$ cat src/rtl/pivota_order_executor_if.sv
// pivota_order_executor_if: order and fill channels of the order executor.
//   Order channel : ord_valid/ord_ready handshake carrying ord_type, ord_qty.
//                   price is the live market price and is sampled at execution.
//   Fill channel  : fill_valid/fill_ready handshake carrying fill_status,
//                   fill_type, fill_qty.
//   master = order source / report consumer, slave = executor.
interface pivota_order_executor_if;
    logic        ord_valid;
    logic        ord_ready;
    logic [3:0]  ord_type;
    logic [3:0]  ord_qty;
    logic [31:0] price;
    logic        fill_valid;
    logic        fill_ready;
    logic [1:0]  fill_status;
    logic [3:0]  fill_type;
    logic [3:0]  fill_qty;

    modport master (
        output ord_valid, ord_type, ord_qty, price, fill_ready,
        input  ord_ready, fill_valid, fill_status, fill_type, fill_qty
    );

    modport slave (
        input  ord_valid, ord_type, ord_qty, price, fill_ready,
        output ord_ready, fill_valid, fill_status, fill_type, fill_qty
    );
endinterface

$ cat src/rtl/pivota_order_executor.sv
// pivota_order_executor: buffers BUY/SELL orders in a FIFO and executes them
// one at a time against a cash balance and a signed position, reporting each
// outcome on the fill channel.
//   clk        : sole clock, rising edge
//   rst        : asynchronous active-high reset
//   bus        : order/fill channels (slave modport)
//   position   : signed net holding
//   cash       : unsigned balance, INIT_CASH after reset
//   fill_cnt   : lifetime fills (saturating)
//   reject_cnt : lifetime rejects (saturating)
// Build option: define PIVOTA_SHORT_SELL_EN to allow SELL below zero position
// (down to -32768); undefined, a SELL larger than the position is rejected.
module pivota_order_executor #(
    parameter int unsigned FIFO_DEPTH = 8,
    parameter logic [31:0] INIT_CASH  = 32'd1000
) (
    input  logic                     clk,
    input  logic                     rst,
    pivota_order_executor_if.slave   bus,
    output logic signed [15:0]       position,
    output logic [31:0]              cash,
    output logic [15:0]              fill_cnt,
    output logic [15:0]              reject_cnt
);

    localparam int unsigned AW = $clog2(FIFO_DEPTH);
    localparam int unsigned CW = AW + 1;

    typedef enum logic [1:0] {S_IDLE, S_EXEC, S_REPORT} state_t;

    state_t          state;
    logic [7:0]      mem [FIFO_DEPTH];
    logic [AW-1:0]   wr_ptr;
    logic [AW-1:0]   rd_ptr;
    logic [CW-1:0]   count;
    logic [CW-1:0]   count_next;
    logic            ready_q;
    logic            push;
    logic            pop;

    logic [3:0]      op_type;
    logic [3:0]      op_qty;
    logic            fill_valid_q;
    logic [1:0]      fill_status_q;
    logic [3:0]      fill_type_q;
    logic [3:0]      fill_qty_q;

    logic [35:0]         cost;
    logic [36:0]         cash_sum;
    logic signed [17:0]  pos_ext;
    logic signed [17:0]  qty_ext;
    logic signed [17:0]  buy_pos;
    logic signed [17:0]  sell_pos;
    logic [1:0]          exec_status;
    logic signed [15:0]  pos_n;
    logic [31:0]         cash_n;

    assign bus.ord_ready   = ready_q;
    assign bus.fill_valid  = fill_valid_q;
    assign bus.fill_status = fill_status_q;
    assign bus.fill_type   = fill_type_q;
    assign bus.fill_qty    = fill_qty_q;

    assign push = bus.ord_valid & ready_q;
    assign pop  = (state == S_IDLE) && (count != '0);

    // Occupancy after this cycle's push/pop; simultaneous push+pop cancel.
    always_comb begin
        count_next = count;
        case ({push, pop})
            2'b10:   count_next = count + CW'(1);
            2'b01:   count_next = count - CW'(1);
            default: count_next = count;
        endcase
    end

    // FIFO pointers and registered not-full flag.
    always_ff @(posedge clk or posedge rst) begin
        if (rst) begin
            wr_ptr  <= '0;
            rd_ptr  <= '0;
            count   <= '0;
            ready_q <= 1'b1;
        end else begin
            if (push) wr_ptr <= wr_ptr + AW'(1);
            if (pop)  rd_ptr <= rd_ptr + AW'(1);
            count   <= count_next;
            ready_q <= (count_next != CW'(FIFO_DEPTH));
        end
    end

    // FIFO storage: {type, qty}; contents need no reset.
    always_ff @(posedge clk) begin
        if (push) mem[wr_ptr] <= {bus.ord_type, bus.ord_qty};
    end

    // Execution rules for the order held in the operand registers.
    always_comb begin
        cost        = 36'(bus.price) * 36'(op_qty);
        cash_sum    = 37'(cash) + 37'(cost);
        pos_ext     = 18'(position);
        qty_ext     = {14'b0, op_qty};
        buy_pos     = pos_ext + qty_ext;
        sell_pos    = pos_ext - qty_ext;
        exec_status = 2'd0;
        pos_n       = position;
        cash_n      = cash;
        case (op_type)
            4'd1: begin
                if (cost > 36'(cash)) begin
                    exec_status = 2'd1;
                end else if (buy_pos > 18'sd32767) begin
                    exec_status = 2'd2;
                end else begin
                    cash_n = cash - 32'(cost);
                    pos_n  = 16'(buy_pos);
                end
            end
            4'd2: begin
`ifdef PIVOTA_SHORT_SELL_EN
                if (sell_pos < -18'sd32768) begin
`else
                if (sell_pos < 18'sd0) begin
`endif
                    exec_status = 2'd2;
                end else begin
                    pos_n  = 16'(sell_pos);
                    cash_n = (cash_sum > 37'h0_FFFF_FFFF) ? '1 : 32'(cash_sum);
                end
            end
            default: exec_status = 2'd3;
        endcase
    end

    // Control FSM: IDLE pops an order, EXEC applies it, REPORT holds the fill.
    always_ff @(posedge clk or posedge rst) begin
        if (rst) begin
            state         <= S_IDLE;
            op_type       <= '0;
            op_qty        <= '0;
            fill_valid_q  <= 1'b0;
            fill_status_q <= '0;
            fill_type_q   <= '0;
            fill_qty_q    <= '0;
            position      <= '0;
            cash          <= INIT_CASH;
            fill_cnt      <= '0;
            reject_cnt    <= '0;
        end else begin
            case (state)
                S_IDLE: begin
                    if (pop) begin
                        {op_type, op_qty} <= mem[rd_ptr];
                        state             <= S_EXEC;
                    end
                end
                S_EXEC: begin
                    fill_status_q <= exec_status;
                    fill_type_q   <= op_type;
                    fill_qty_q    <= op_qty;
                    position      <= pos_n;
                    cash          <= cash_n;
                    if (exec_status == 2'd0) begin
                        if (fill_cnt != 16'hFFFF) fill_cnt <= fill_cnt + 16'd1;
                    end else begin
                        if (reject_cnt != 16'hFFFF) reject_cnt <= reject_cnt + 16'd1;
                    end
                    fill_valid_q <= 1'b1;
                    state        <= S_REPORT;
                end
                S_REPORT: begin
                    if (bus.fill_ready) begin
                        fill_valid_q <= 1'b0;
                        state        <= S_IDLE;
                    end
                end
                default: state <= S_IDLE;
            endcase
        end
    end

endmodule
$ cat src/flat_wrapper.sv
// flat-port wrapper written by rule: the top's interface ports become plain ports
module pivota_order_executor_flat 
#(
    parameter int unsigned FIFO_DEPTH = 8,
    parameter logic [31:0] INIT_CASH  = 32'd1000
)
  (clk, rst, position, cash, fill_cnt, reject_cnt, bus_ord_valid, bus_ord_type, bus_ord_qty, bus_price, bus_fill_ready, bus_ord_ready, bus_fill_valid, bus_fill_status, bus_fill_type, bus_fill_qty);
  pivota_order_executor_if bus_i ();
  input  logic clk;
  input  logic rst;
  output logic signed [15:0] position;
  output logic [31:0] cash;
  output logic [15:0] fill_cnt;
  output logic [15:0] reject_cnt;
  input wire logic [$bits(bus_i.ord_valid)-1:0] bus_ord_valid;
  input wire logic [$bits(bus_i.ord_type)-1:0] bus_ord_type;
  input wire logic [$bits(bus_i.ord_qty)-1:0] bus_ord_qty;
  input wire logic [$bits(bus_i.price)-1:0] bus_price;
  input wire logic [$bits(bus_i.fill_ready)-1:0] bus_fill_ready;
  output wire logic [$bits(bus_i.ord_ready)-1:0] bus_ord_ready;
  output wire logic [$bits(bus_i.fill_valid)-1:0] bus_fill_valid;
  output wire logic [$bits(bus_i.fill_status)-1:0] bus_fill_status;
  output wire logic [$bits(bus_i.fill_type)-1:0] bus_fill_type;
  output wire logic [$bits(bus_i.fill_qty)-1:0] bus_fill_qty;
  assign bus_i.ord_valid = bus_ord_valid;
  assign bus_i.ord_type = bus_ord_type;
  assign bus_i.ord_qty = bus_ord_qty;
  assign bus_i.price = bus_price;
  assign bus_i.fill_ready = bus_fill_ready;
  assign bus_ord_ready = bus_i.ord_ready;
  assign bus_fill_valid = bus_i.fill_valid;
  assign bus_fill_status = bus_i.fill_status;
  assign bus_fill_type = bus_i.fill_type;
  assign bus_fill_qty = bus_i.fill_qty;
  pivota_order_executor #(.FIFO_DEPTH(FIFO_DEPTH), .INIT_CASH(INIT_CASH)) u_core (.clk(clk), .rst(rst), .bus(bus_i), .position(position), .cash(cash), .fill_cnt(fill_cnt), .reject_cnt(reject_cnt));
endmodule
$ cat config.mk
export PLATFORM = asap7
export DESIGN_NAME = pivota_order_executor_flat
export DESIGN_NICKNAME = d
export VERILOG_FILES = /design/src/rtl/pivota_order_executor_if.sv /design/src/rtl/pivota_order_executor.sv /design/src/flat_wrapper.sv
export SDC_FILE = /design/constraint.sdc
export NUM_CORES = 1
export LEC_CHECK = 0
export BUFFER_PORTS_ARGS = -buffer_cell BUFx2_ASAP7_75t_R
export CAP_MARGIN = 20
export CORE_UTILIZATION = 30
export CORNER = BC
export CTS_CLUSTER_DIAMETER = 5
export DETAILED_ROUTE_END_ITERATION = 7
export SLEW_MARGIN = 20
export SYNTH_ARGS = -nofsm -noshare
export SYNTH_HDL_FRONTEND = slang
export SYNTH_SLANG_ARGS = --single-unit
$ cat constraint.sdc
# times in ps, capacitances in fF
create_clock -name clk -period 1495 [get_ports clk]
set_input_delay 299 -clock clk [delete_from_list [all_inputs] [get_ports clk]]
set_output_delay 299 -clock clk [all_outputs]
set_load 0.5 [all_outputs]
# Word-level counts from Yosys, hierarchy flattened
# Memories as Yosys holds them, arrays and structs flattened. A register that Yosys moved wholly into a read port is not among the register bits.
# Cells that the tools add are included.
# Widths: inputs -> output; s select.
[word_totals]
memories = 1
mem_bits_ro = 0
output_inout_bits = 92
in_bits = 44
latchBits = 0
wordCells = 78
reg_bits = 104
ramBits = 64
[classes]
shift = 0
n_reduce_logical = 12
n_addsub = 10
eq_ne = 14
n_lt_le_gt_ge = 4
div_mod_pow = 0
bitwise = 2
muxes = 21
mul = 1
[memory_table]
columns = ["name", "words", "word_bits", "rd", "rd_ports_with_merged_regs", "write_ports", "line", "rtl"]
rows = [
  ["u_core.mem", 8, 8, 1, 1, 1, "pivota_order_executor.sv:32", "logic [7:0] mem [FIFO_DEPTH];"],
]
[op_table]
columns = ["operator", "n"]
rows = [
  ["$mux 32", 4],
  ["$pmux 32 s2", 1],
  ["$mux 16", 3],
  ["$add 32x36->37", 1],
  ["$gt 37x32->1 const B", 1],
  ["$gt 36x32->1", 1],
  ["$mul 32x4->36", 1],
  ["$add 16x1->16 const B", 2],
  ["$ne 16x16->1 const B", 2],
  ["$pmux 16 s2", 1],
  ["$sub 32x32->32", 1],
  ["$gt 18x16->1 const B", 1],
  ["$lt 18x1->1 const B", 1],
  ["$add 16x5->17", 1],
  ["$sub 16x5->17", 1],
  ["$mux 2", 5],
  ["$ne 2x2->1 const B", 4],
  ["$pmux 4 s2", 1],
  ["$add 3x1->3 const B", 2],
  ["$pmux 2 s3", 1],
  ["$reduce_and 2->1", 3],
  ["$reduce_and 3->1", 2],
  ["$reduce_and 5->1", 1],
  ["$add 4x1->4 const B", 1],
  ["other kinds (16)", 22],
]

# Depth between registers and ports, before layout
# Gate-level depths: netlist of run 1.
[depth]
word_depth = 8
mapped_depth = 28
ltp_nobuf = 22

# Worst setup path after synthesis of run 1
# Ideal clock, no wire load.
[synth_path]
kind = "input to register"
startpoint = "input port bus_price[2]"
endpoint = "register u_core.cash[29]"
t_arrival_ps = 892.8
cell_stages = 22
path_slack_ps = 587.5
n_path_buf = 1
setup_ps = 14.7
path_cell_list = "BUFx3 AND2x2 FAx1 INVx1 FAx1 FAx1 FAx1 INVx1 MAJx2 AO211x2 AO32x1 AO221x1 OA21x2 OR4x1 AO32x1 OA31x2 OA211x2 OA31x2 OR4x1 NOR3x1 AO221x1 OA31x2"
[synth_between]
elab_chain_len = 6
[synth_rtl]
columns = ["item", "line", "rtl"]
rows = [
  ["from (decl)", "flat_wrapper.sv:18", "input wire logic [$bits(bus_i.price)-1:0] bus_price;"],
  ["$mul 32x4->36 *", "pivota_order_executor.sv:99", "cost = 36'(bus.price) * 36'(op_qty);"],
  ["$add 32x36->37", "pivota_order_executor.sv:100", "cash_sum = 37'(cash) + 37'(cost);"],
  ["$gt 37x32->1", "pivota_order_executor.sv:128", "cash_n = (cash_sum > 37'h0_FFFF_FFFF) ? '1 : 32'(cash_sum);"],
  ["$mux 32", "pivota_order_executor.sv:128", ""],
  ["$mux 32", "pivota_order_executor.sv:123", "if (sell_pos < 18'sd0) begin"],
  ["$pmux 32 s2", "pivota_order_executor.sv:108", "case (op_type)"],
  ["to (signal assigned)", "pivota_order_executor.sv:162", "cash <= cash_n;"],
  ["to (decl)", "pivota_order_executor.sv:21", "output logic [31:0] cash,"],
]
# Mark *: on every way between the ends. The rest lies on a longest branch, timed or not. The select of a mux whose other input is x is not followed.
# A chain may end at the register's enable or synchronous reset.

# Worst setup path in the final report of run 1
[layout_path]
startpoint = "input port bus_price[1]"
endpoint = "register u_core.cash[5]"
# The elaborated chain is that of the path after synthesis.

==> results by group, run 1 <==
Layout
  – Ant. Diodes: 0
  – Fraction of layout cells with a size suffix above 1: 0.4159
  – Area growth syn-to-layout: 8.442%
  – Final std cells w/o fill: 2591
  – Fin util: 0.3291
  – Final nets: 2415

Logic synthesis
  – Adder-cell area share of the yosys netlist: 0.08712
  – Simple-gate area share of the yosys netlist: 0.2731
  – Synth Area per Inst: 0.1245 um2
  – Async SR Flop Fraction: 0.6364
  – Seq/Total Area, Yosys: 0.2304
  – XOR/XNOR Fraction of Synth Area: 0.1177
  – Post-synth cell types: 61
  – Largest family of logic cells by synthesized area: simple AND/OR/NAND/NOR gates
  – Yosys reg bits: 176
  – Synthesis Warnings: 1
  – Post-Synthesis Cell Area: 265.3 um2
  – Post-synthesis compound-gate area fraction: 0.2189
  – Post-synth top flop: DFFASRHQNx1
  – Mapped Cells: 2131

Timing
  – Hold Vio Cnt, Final: 0
  – Final slew viol count: 0
  – Period minus WS final: 981.3 ps
  – Worst slew margin: 0.3784
  – Final Setup Violations: 0
  – Highest clock rate: 1.019 GHz
  – PnR worst setup slack: 513.7 ps
  – Setup_tns: 0 ps
  – Worst Tran Pin Value: 198.9 ps
  – RSZ-0062 raised after global routing: false
  – Post-Route Skew: 6.634 ps
  – Period utilisation layout: 0.6564

Worst setup path
  – Flop-to-flop setup slack: 641 ps
  – CP cell instances: BUFx2, AND2x2, XNOR2x2, XNOR2x2, FAx1, AOI211x1, OA21x2, AO21x1, AO21x2, OA211x2, OR4x1, AND2x4, AO32x1, AO221x1, AO221x1, AO211x2, AOI21x1, NAND2x2, BUFx3, AO21x1, AOI21x1
  – CP peak stage delay: 87 ps
  – Worst Setup Start Kind: input pin
  – Critical path type: input pin to flip-flop
  – CP startpoint: bus_price[1]
  – Worst Reg2Reg Path Length in Cells: 21
  – Crit end category: flip-flop
  – Crit path DAT: 1023 ps
  – CP required: 1537 ps
  – CP max stage cell: FAx1
  – CP endpoint: u_core.cash[5]
  – CP Max Fanout: 37
  – FF-to-FF Start: u_core.op_qty[1]
  – RR Endpoint: u_core.cash[5]

CTS
  – Clock Root Buffer: BUFx8
  – Clock sink count: 176
  – Post-CTS Setup Inserts: 0
  – H-tree levels: 4
  – Clock latency on the worst-skew pair: 63 ps
  – CTS max path bufs: 2
  – Cts bufs inserted: 17
  – TritonCTS clock tree: done
  – Hold_buf cts: 0
  – Worst-path clk slew: 10 ps
  – CTS resizes: 0

Drt
  – Top sig layer: M5
  – Via count: 19380
  – Routed wire length per instance: 2.387 um
  – Total Wirelength: 6184 um
  – M4 wire len: 545 um
  – First-iteration detailed-routing DRC count: 421
  – M3 WL: 3010 um
  – M2 WL: 2505 um
  – DR pass1 iterations: 4
  – Routed Antenna Nets: 0
  – Remaining DRCs: 0
  – Number of vias per cell: 7.478

Place
  – GP Congestion: 0.5656
  – Hpwl dp: 4899 um
  – I/O Buffers: 135
  – Worst slack, placed: 453.0 ps
  – Placed cells: 2560

Outcome
  – Status: finished, final reports clean

Die
  – Die Wd: 31.74 um
  – Initial Util: 0.3035
  – Cell Rows: 109
  – Core ar.: 874.1 um2
  – DIE AREA: 1007 um2
  – Top Ports: 136
  – Die height: 31.74 um

Min path
  – Min-delay src: u_core.bus.fill_status[0]
  – Hold Crit Class: flip-flop to flip-flop

Global route
  – First-pass GRT wire length: 9529 um
  – Final global-route overflow total: 0
  – Pin count of the biggest net entering global routing: 68
  – Vias in the first global route: 17850
  – GRT Overall Usage: 0.07352

Job
  – Max Cap Violations: 0
[kinds of logic (layout without fill, tap and decap cells)]
logic type | Yosys count | after routing
buf+inv | 346 | 422
simple gates | 776 | 776
compound gates | 498 | 498
xor+xnor | 194 | 194
fa+ha+maj | 140 | 140
other cells | 1 | 112
flops | 176 | 176
[synth_stat cells (12+ instances only)]
| master | count | area share |
|---|---|---|
| NAND2x1 | 191 | 0.063 |
| MAJx2 | 75 | 0.037 |
| NOR3x1 | 12 | 0.0073 |
| OAI21x1 | 52 | 0.023 |
| OR3x1 | 96 | 0.032 |
| FAx1 | 65 | 0.050 |
| DFFASRHQNx1 | 112 | 0.16 |
| OR5x1 | 12 | 0.0053 |
| DFFHQNx1 | 64 | 0.070 |
| BUFx2 | 78 | 0.021 |
| OR4x1 | 33 | 0.013 |
| AOI211x1 | 12 | 0.0079 |
| OA211x2 | 70 | 0.031 |
| XNOR2x2 | 141 | 0.085 |
| AO21x1 | 108 | 0.036 |
| AO32x1 | 14 | 0.0062 |
| AND4x1 | 27 | 0.010 |
| OR2x2 | 56 | 0.018 |
| INVx1 | 247 | 0.041 |
| AND3x1 | 56 | 0.018 |
| AND2x2 | 204 | 0.067 |
| AOI22x1 | 30 | 0.016 |
| XOR2x2 | 45 | 0.027 |
| NAND3x1 | 13 | 0.0079 |
| NOR2x1 | 43 | 0.014 |
| AOI21x1 | 23 | 0.010 |
| OA21x2 | 131 | 0.050 |
[final cells by class]
type	instances	area [um2]
Fill cell	4156	586.4
Multi-Input combinational cell	1608	184.8
Sequential cell	176	61.12
Inverter	249	10.99
Timing Repair Buffer	142	10.45
Tap cell	273	7.961
Clock buffer	23	6.517
Tie cell	112	4.899
Clock inverter	8	0.8894
[per-layer routing]
metal  vias up  track usage
M6           0            0
M3         880       0.1468
M2       11080       0.1725
M4         112      0.02561
M7           -            0
M5           0      0.01312
M1        7306            -
[state kept, by name, summed over array words and instances, names as in the netlist]
register	cells
u_core.bus.fill_qty	4
u_core.bus.fill_status	2
u_core.bus.fill_type	4
u_core.bus.fill_valid	1
u_core.bus.ord_ready	1
u_core.cash	32
u_core.count	4
u_core.fill_cnt	16
u_core.mem	64
u_core.op_qty	4
u_core.op_type	4
u_core.position	16
u_core.rd_ptr	3
u_core.reject_cnt	16
u_core.state	2
u_core.wr_ptr	3
[critical path, delay by kind of cell]
kind,cells,cell delay [ps]
AO/OA/AOI/OAI,12,341
XOR/XNOR,2,48
adder cells (fa/ha/maj),1,87
buffers and inverters,2,73
AND/OR/NAND/NOR,4,134
[cells in the final DEF (no fill, tap or decap), types with 75 or more instances in the layout]
master       instances
AO21x1             108
OA21x2             131
BUFx2              138
AND2x2             204
DFFASRHQNx1        112
INVx1              246
XNOR2x2            141
NAND2x1            191
MAJx2               75
TIEHIx1            112
OR3x1               96
[metrics by stage]
| step | hold WS (ps) | area [um2] |
|---|---|---|
| floorplan | 38.36 | 270.1 |
| global placement | 40.59 | 280.3 |
| detailed placement | 40.50 | 280.3 |
| CTS | 40.77 | 287.7 |
| global route | 43.15 | 287.7 |
| finish | 40.80 | 287.7 |
[worst min path at each step]
stage | to | slack (ps) | cells past startpoint
global route | u_core.bus.fill_status[0] | 43 | 1
detailed placement | u_core.bus.fill_status[0] | 40 | 1
floorplan | u_core.bus.fill_status[0] | 38 | 1
global placement | u_core.bus.fill_status[0] | 41 | 1
CTS | u_core.bus.fill_status[0] | 41 | 1
finish | u_core.bus.fill_status[0] | 41 | 1
Power of run 1 is not shown: default switching activity piles up to over one toggle a cycle in this logic, so the estimate is an artifact.
==> inputs of run 2 (changes only) <==
--- a/config.mk
+++ b/config.mk
@@ -5,6 +5,7 @@
 export SDC_FILE = /design/constraint.sdc
 export NUM_CORES = 1
 export LEC_CHECK = 0
+export ABC_AREA = 1
 export BUFFER_PORTS_ARGS = -buffer_cell BUFx2_ASAP7_75t_R
 export CAP_MARGIN = 20
 export CORE_UTILIZATION = 30
==> constraint.sdc (replaced) <==
# times in ps, capacitances in fF
create_clock -name clk -period 930 [get_ports clk]
set_input_delay 186 -clock clk [delete_from_list [all_inputs] [get_ports clk]]
set_output_delay 186 -clock clk [all_outputs]
set_load 0.5 [all_outputs]
==> run 2 against run 1 <==
  * Sequential cell count did not move
  * Area after synthesis is 1.0% lower
  * Cell area increased by 0.93%
  * Critical path depth grew 7
  * Via count shrank 3.5%
  * Sequential share of layout area shrank 0.20 points
  * Routed wire length is 4.3% lower
==> results by group, run 2 <==
Outcome
  – Status: finished, final reports clean

Worst setup path
  – Worst Setup Start Kind: flip-flop
  – CP required: 972 ps
  – CP peak stage delay: 100 ps
  – CP Max Fanout: 38
  – CP max stage cell: DFFASRHQNx1
  – Worst Path Buf+Inv: 6
  – Crit path max-delay family: simple AND/OR/NAND/NOR gates
  – Crit end category: flip-flop
  – Crit path DAT: 826 ps
  – Critical path type: flip-flop to flip-flop

Min path
  – Hold Crit Class: flip-flop to flip-flop

Logic synthesis
  – Yosys reg bits: 176
  – Mapped Cells: 2286
  – Area contributors post-synth: DFFASRHQNx1, NOR2x1, AO21x1, DFFHQNx1, XOR2x2
  – Seq/Total Area, Yosys: 0.2328
  – Most frequent cells after synthesis: INVx1, NOR2x1, AO21x1
  – Async SR Flop Fraction: 0.6364
  – Post-Synthesis Cell Area: 262.6 um2
  – Synth Area per Inst: 0.1149 um2
  – Synthesis Warnings: 1
  – Post-synth cell types: 44
  – Count leader, synth: INVx1
  – Post-synth top flop: DFFASRHQNx1
  – Largest area contributor in the netlist: DFFASRHQNx1
  – Share of the synthesized area in the top cell type: 0.1617

CTS
  – H-tree levels: 4
  – Post-CTS Setup Inserts: 0
  – Clock Root Buffer: BUFx8
  – CTS max path bufs: 2
  – Hold_buf cts: 0
  – TritonCTS clock tree: done
  – Clock sink count: 176
  – CTS resizes: 0
  – Cts bufs inserted: 17
  – Clock latency on the worst-skew pair: 81 ps
  – Worst-path clk slew: 13 ps

Layout
  – Largest regs: u_core.mem x64, u_core.cash x32
  – Final std cells w/o fill: 2787
  – Commonest non-fill, non-tap cell in the layout: INVx1
  – Biggest register: u_core.mem
  – Final nets: 2610
  – Ant. Diodes: 0
  – Most frequent cells in the layout: INVx1, NOR2x1, AO21x1
  – Area growth syn-to-layout: 10.58%
  – Max reg flops: 64
  – Filler Cell Count: 4389
  – Fraction of layout cells with a size suffix above 1: 0.2267
  – Post-Layout Inst Area: 290.3 um2

Timing
  – Final slew viol count: 0
  – Post-Route Skew: 26.87 ps
  – Highest clock rate: 1.275 GHz
  – Worst Tran Pin Value: 186.2 ps
  – RSZ-0062 raised after global routing: false
  – Hold Vio Cnt, Final: 0
  – Final Setup Violations: 0
  – Period utilisation layout: 0.8436
  – Setup_tns: 0 ps
  – Worst slew margin: 0.4180
  – Period minus WS final: 784.5 ps

Drt
  – Routed Antenna Nets: 0
  – Remaining DRCs: 0
  – Routed wire length per instance: 2.125 um
  – M3 WL: 2816 um
  – DR pass1 iterations: 4
  – M4 wire len: 437 um
  – Total Wirelength: 5921 um
  – First-iteration detailed-routing DRC count: 315
  – Top sig layer: M5
  – Via count: 18690
  – M2 WL: 2532 um
  – Number of vias per cell: 6.706

Place
  – Placed cells: 2755
  – GP Congestion: 0.5801
  – Hpwl dp: 4918 um
  – I/O Buffers: 135
  – DP Area: 281.7 um2

Die
  – Die height: 31.58 um
  – Cell Rows: 109
  – Initial Util: 0.3020
  – DIE AREA: 997.5 um2
  – Core ar.: 869.3 um2
  – Die Wd: 31.58 um
  – Top Ports: 136

Global route
  – Pin count of the biggest net entering global routing: 68
  – Final global-route overflow total: 0
  – Vias in the first global route: 16750
  – First-pass GRT wire length: 9039 um
  – GRT Overall Usage: 0.07201

Job
  – Max Cap Violations: 0
==> run 2: cell count changes in the layout (fill, tap and decap cells not counted), sizes merged, moves of 35 or more <==
cell / change
OR3: -107
OA211: -61
AND2: -92
OA21: -70
INV: +160
OR2: -44
XNOR2: -126
OR4: -35
AO21: +112
AOI21: +101
MAJ: -58
OAI21: +90
XOR2: +70
NOR2: +343
==> run 2: per-layer routing <==
layer,track usage,vias up
M7,0,-
M6,0,0
M5,0.01445,0
M4,0.01997,122
M3,0.1409,746
M2,0.1755,10430
M1,-,7396
==> run 2: cell type report <==
class / instances / area [um2] / area share
inverters: 409 / 18.17 / 0.06257
tie cells: 112 / 4.899 / 0.01687
clock inverters: 12 / 2.260 / 0.007783
clock buffers: 20 / 6.415 / 0.02210
flip-flops and latches: 176 / 61.12 / 0.2105
well taps: 273 / 7.961 / 0.02742
repair buffers: 147 / 11.24 / 0.03872
multi-input cells: 1638 / 178.3 / 0.6140
==> run 2: logic make-up (layout without fill, tap and decap cells) <==
logic type               after synthesis  in the layout  share of synthesized area
AND/OR/NAND/NOR                      799            799                     0.2789
buffers and inverters                471            588                    0.08807
AO/OA/AOI/OAI                        619            619                     0.2568
adder cells (fa/ha/maj)               82             82                    0.05903
other                                  1            112                  0.0001666
flip-flops                           176            176                     0.2328
XOR/XNOR                             138            138                    0.08429
==> run 2: path summary, 6_finish.rpt <==
check                                      from              endpoint  slack [ps]  depth (start not counted)
min in group asynchronous                   rst   u_core.fill_cnt[12]         128                          2
max in group asynchronous                   rst        u_core.cash[7]         677                          3
setup reg to reg               u_core.op_qty[3]   u_core.position[12]         145                         28
setup / recovery               u_core.op_qty[3]   u_core.position[12]         145                         28
hold / removal             u_core.reject_cnt[8]  u_core.reject_cnt[8]          39                          1
hold reg to reg            u_core.reject_cnt[8]  u_core.reject_cnt[8]          39                          1
==> run 2: through the flow <==
| stage | worst slack [ps] | utilization | hold slack, ps |
|---|---|---|---|
| final | 145.5 | 0.3340 | 38.63 |
| after global routing | 114.4 | 0.3340 | 40.63 |
| after CTS | 157.1 | 0.3340 | 38.94 |
| after detailed placement | 92.97 | 0.3240 | 38.76 |
| after global placement | 91.64 | 0.3236 | 38.17 |
| after floorplan | 185.2 | - | 37.19 |
==> run 2: worst register-to-register path, delay by kind of cell (launching register included) <==
family          cells  stage delay (ps)
compound gates      5               93
xor+xnor            2               64
fa+ha+maj           2              106
buf+inv             6              167
simple gates       13              216
flops               1              100
Power of run 2 is left out for the same reason.
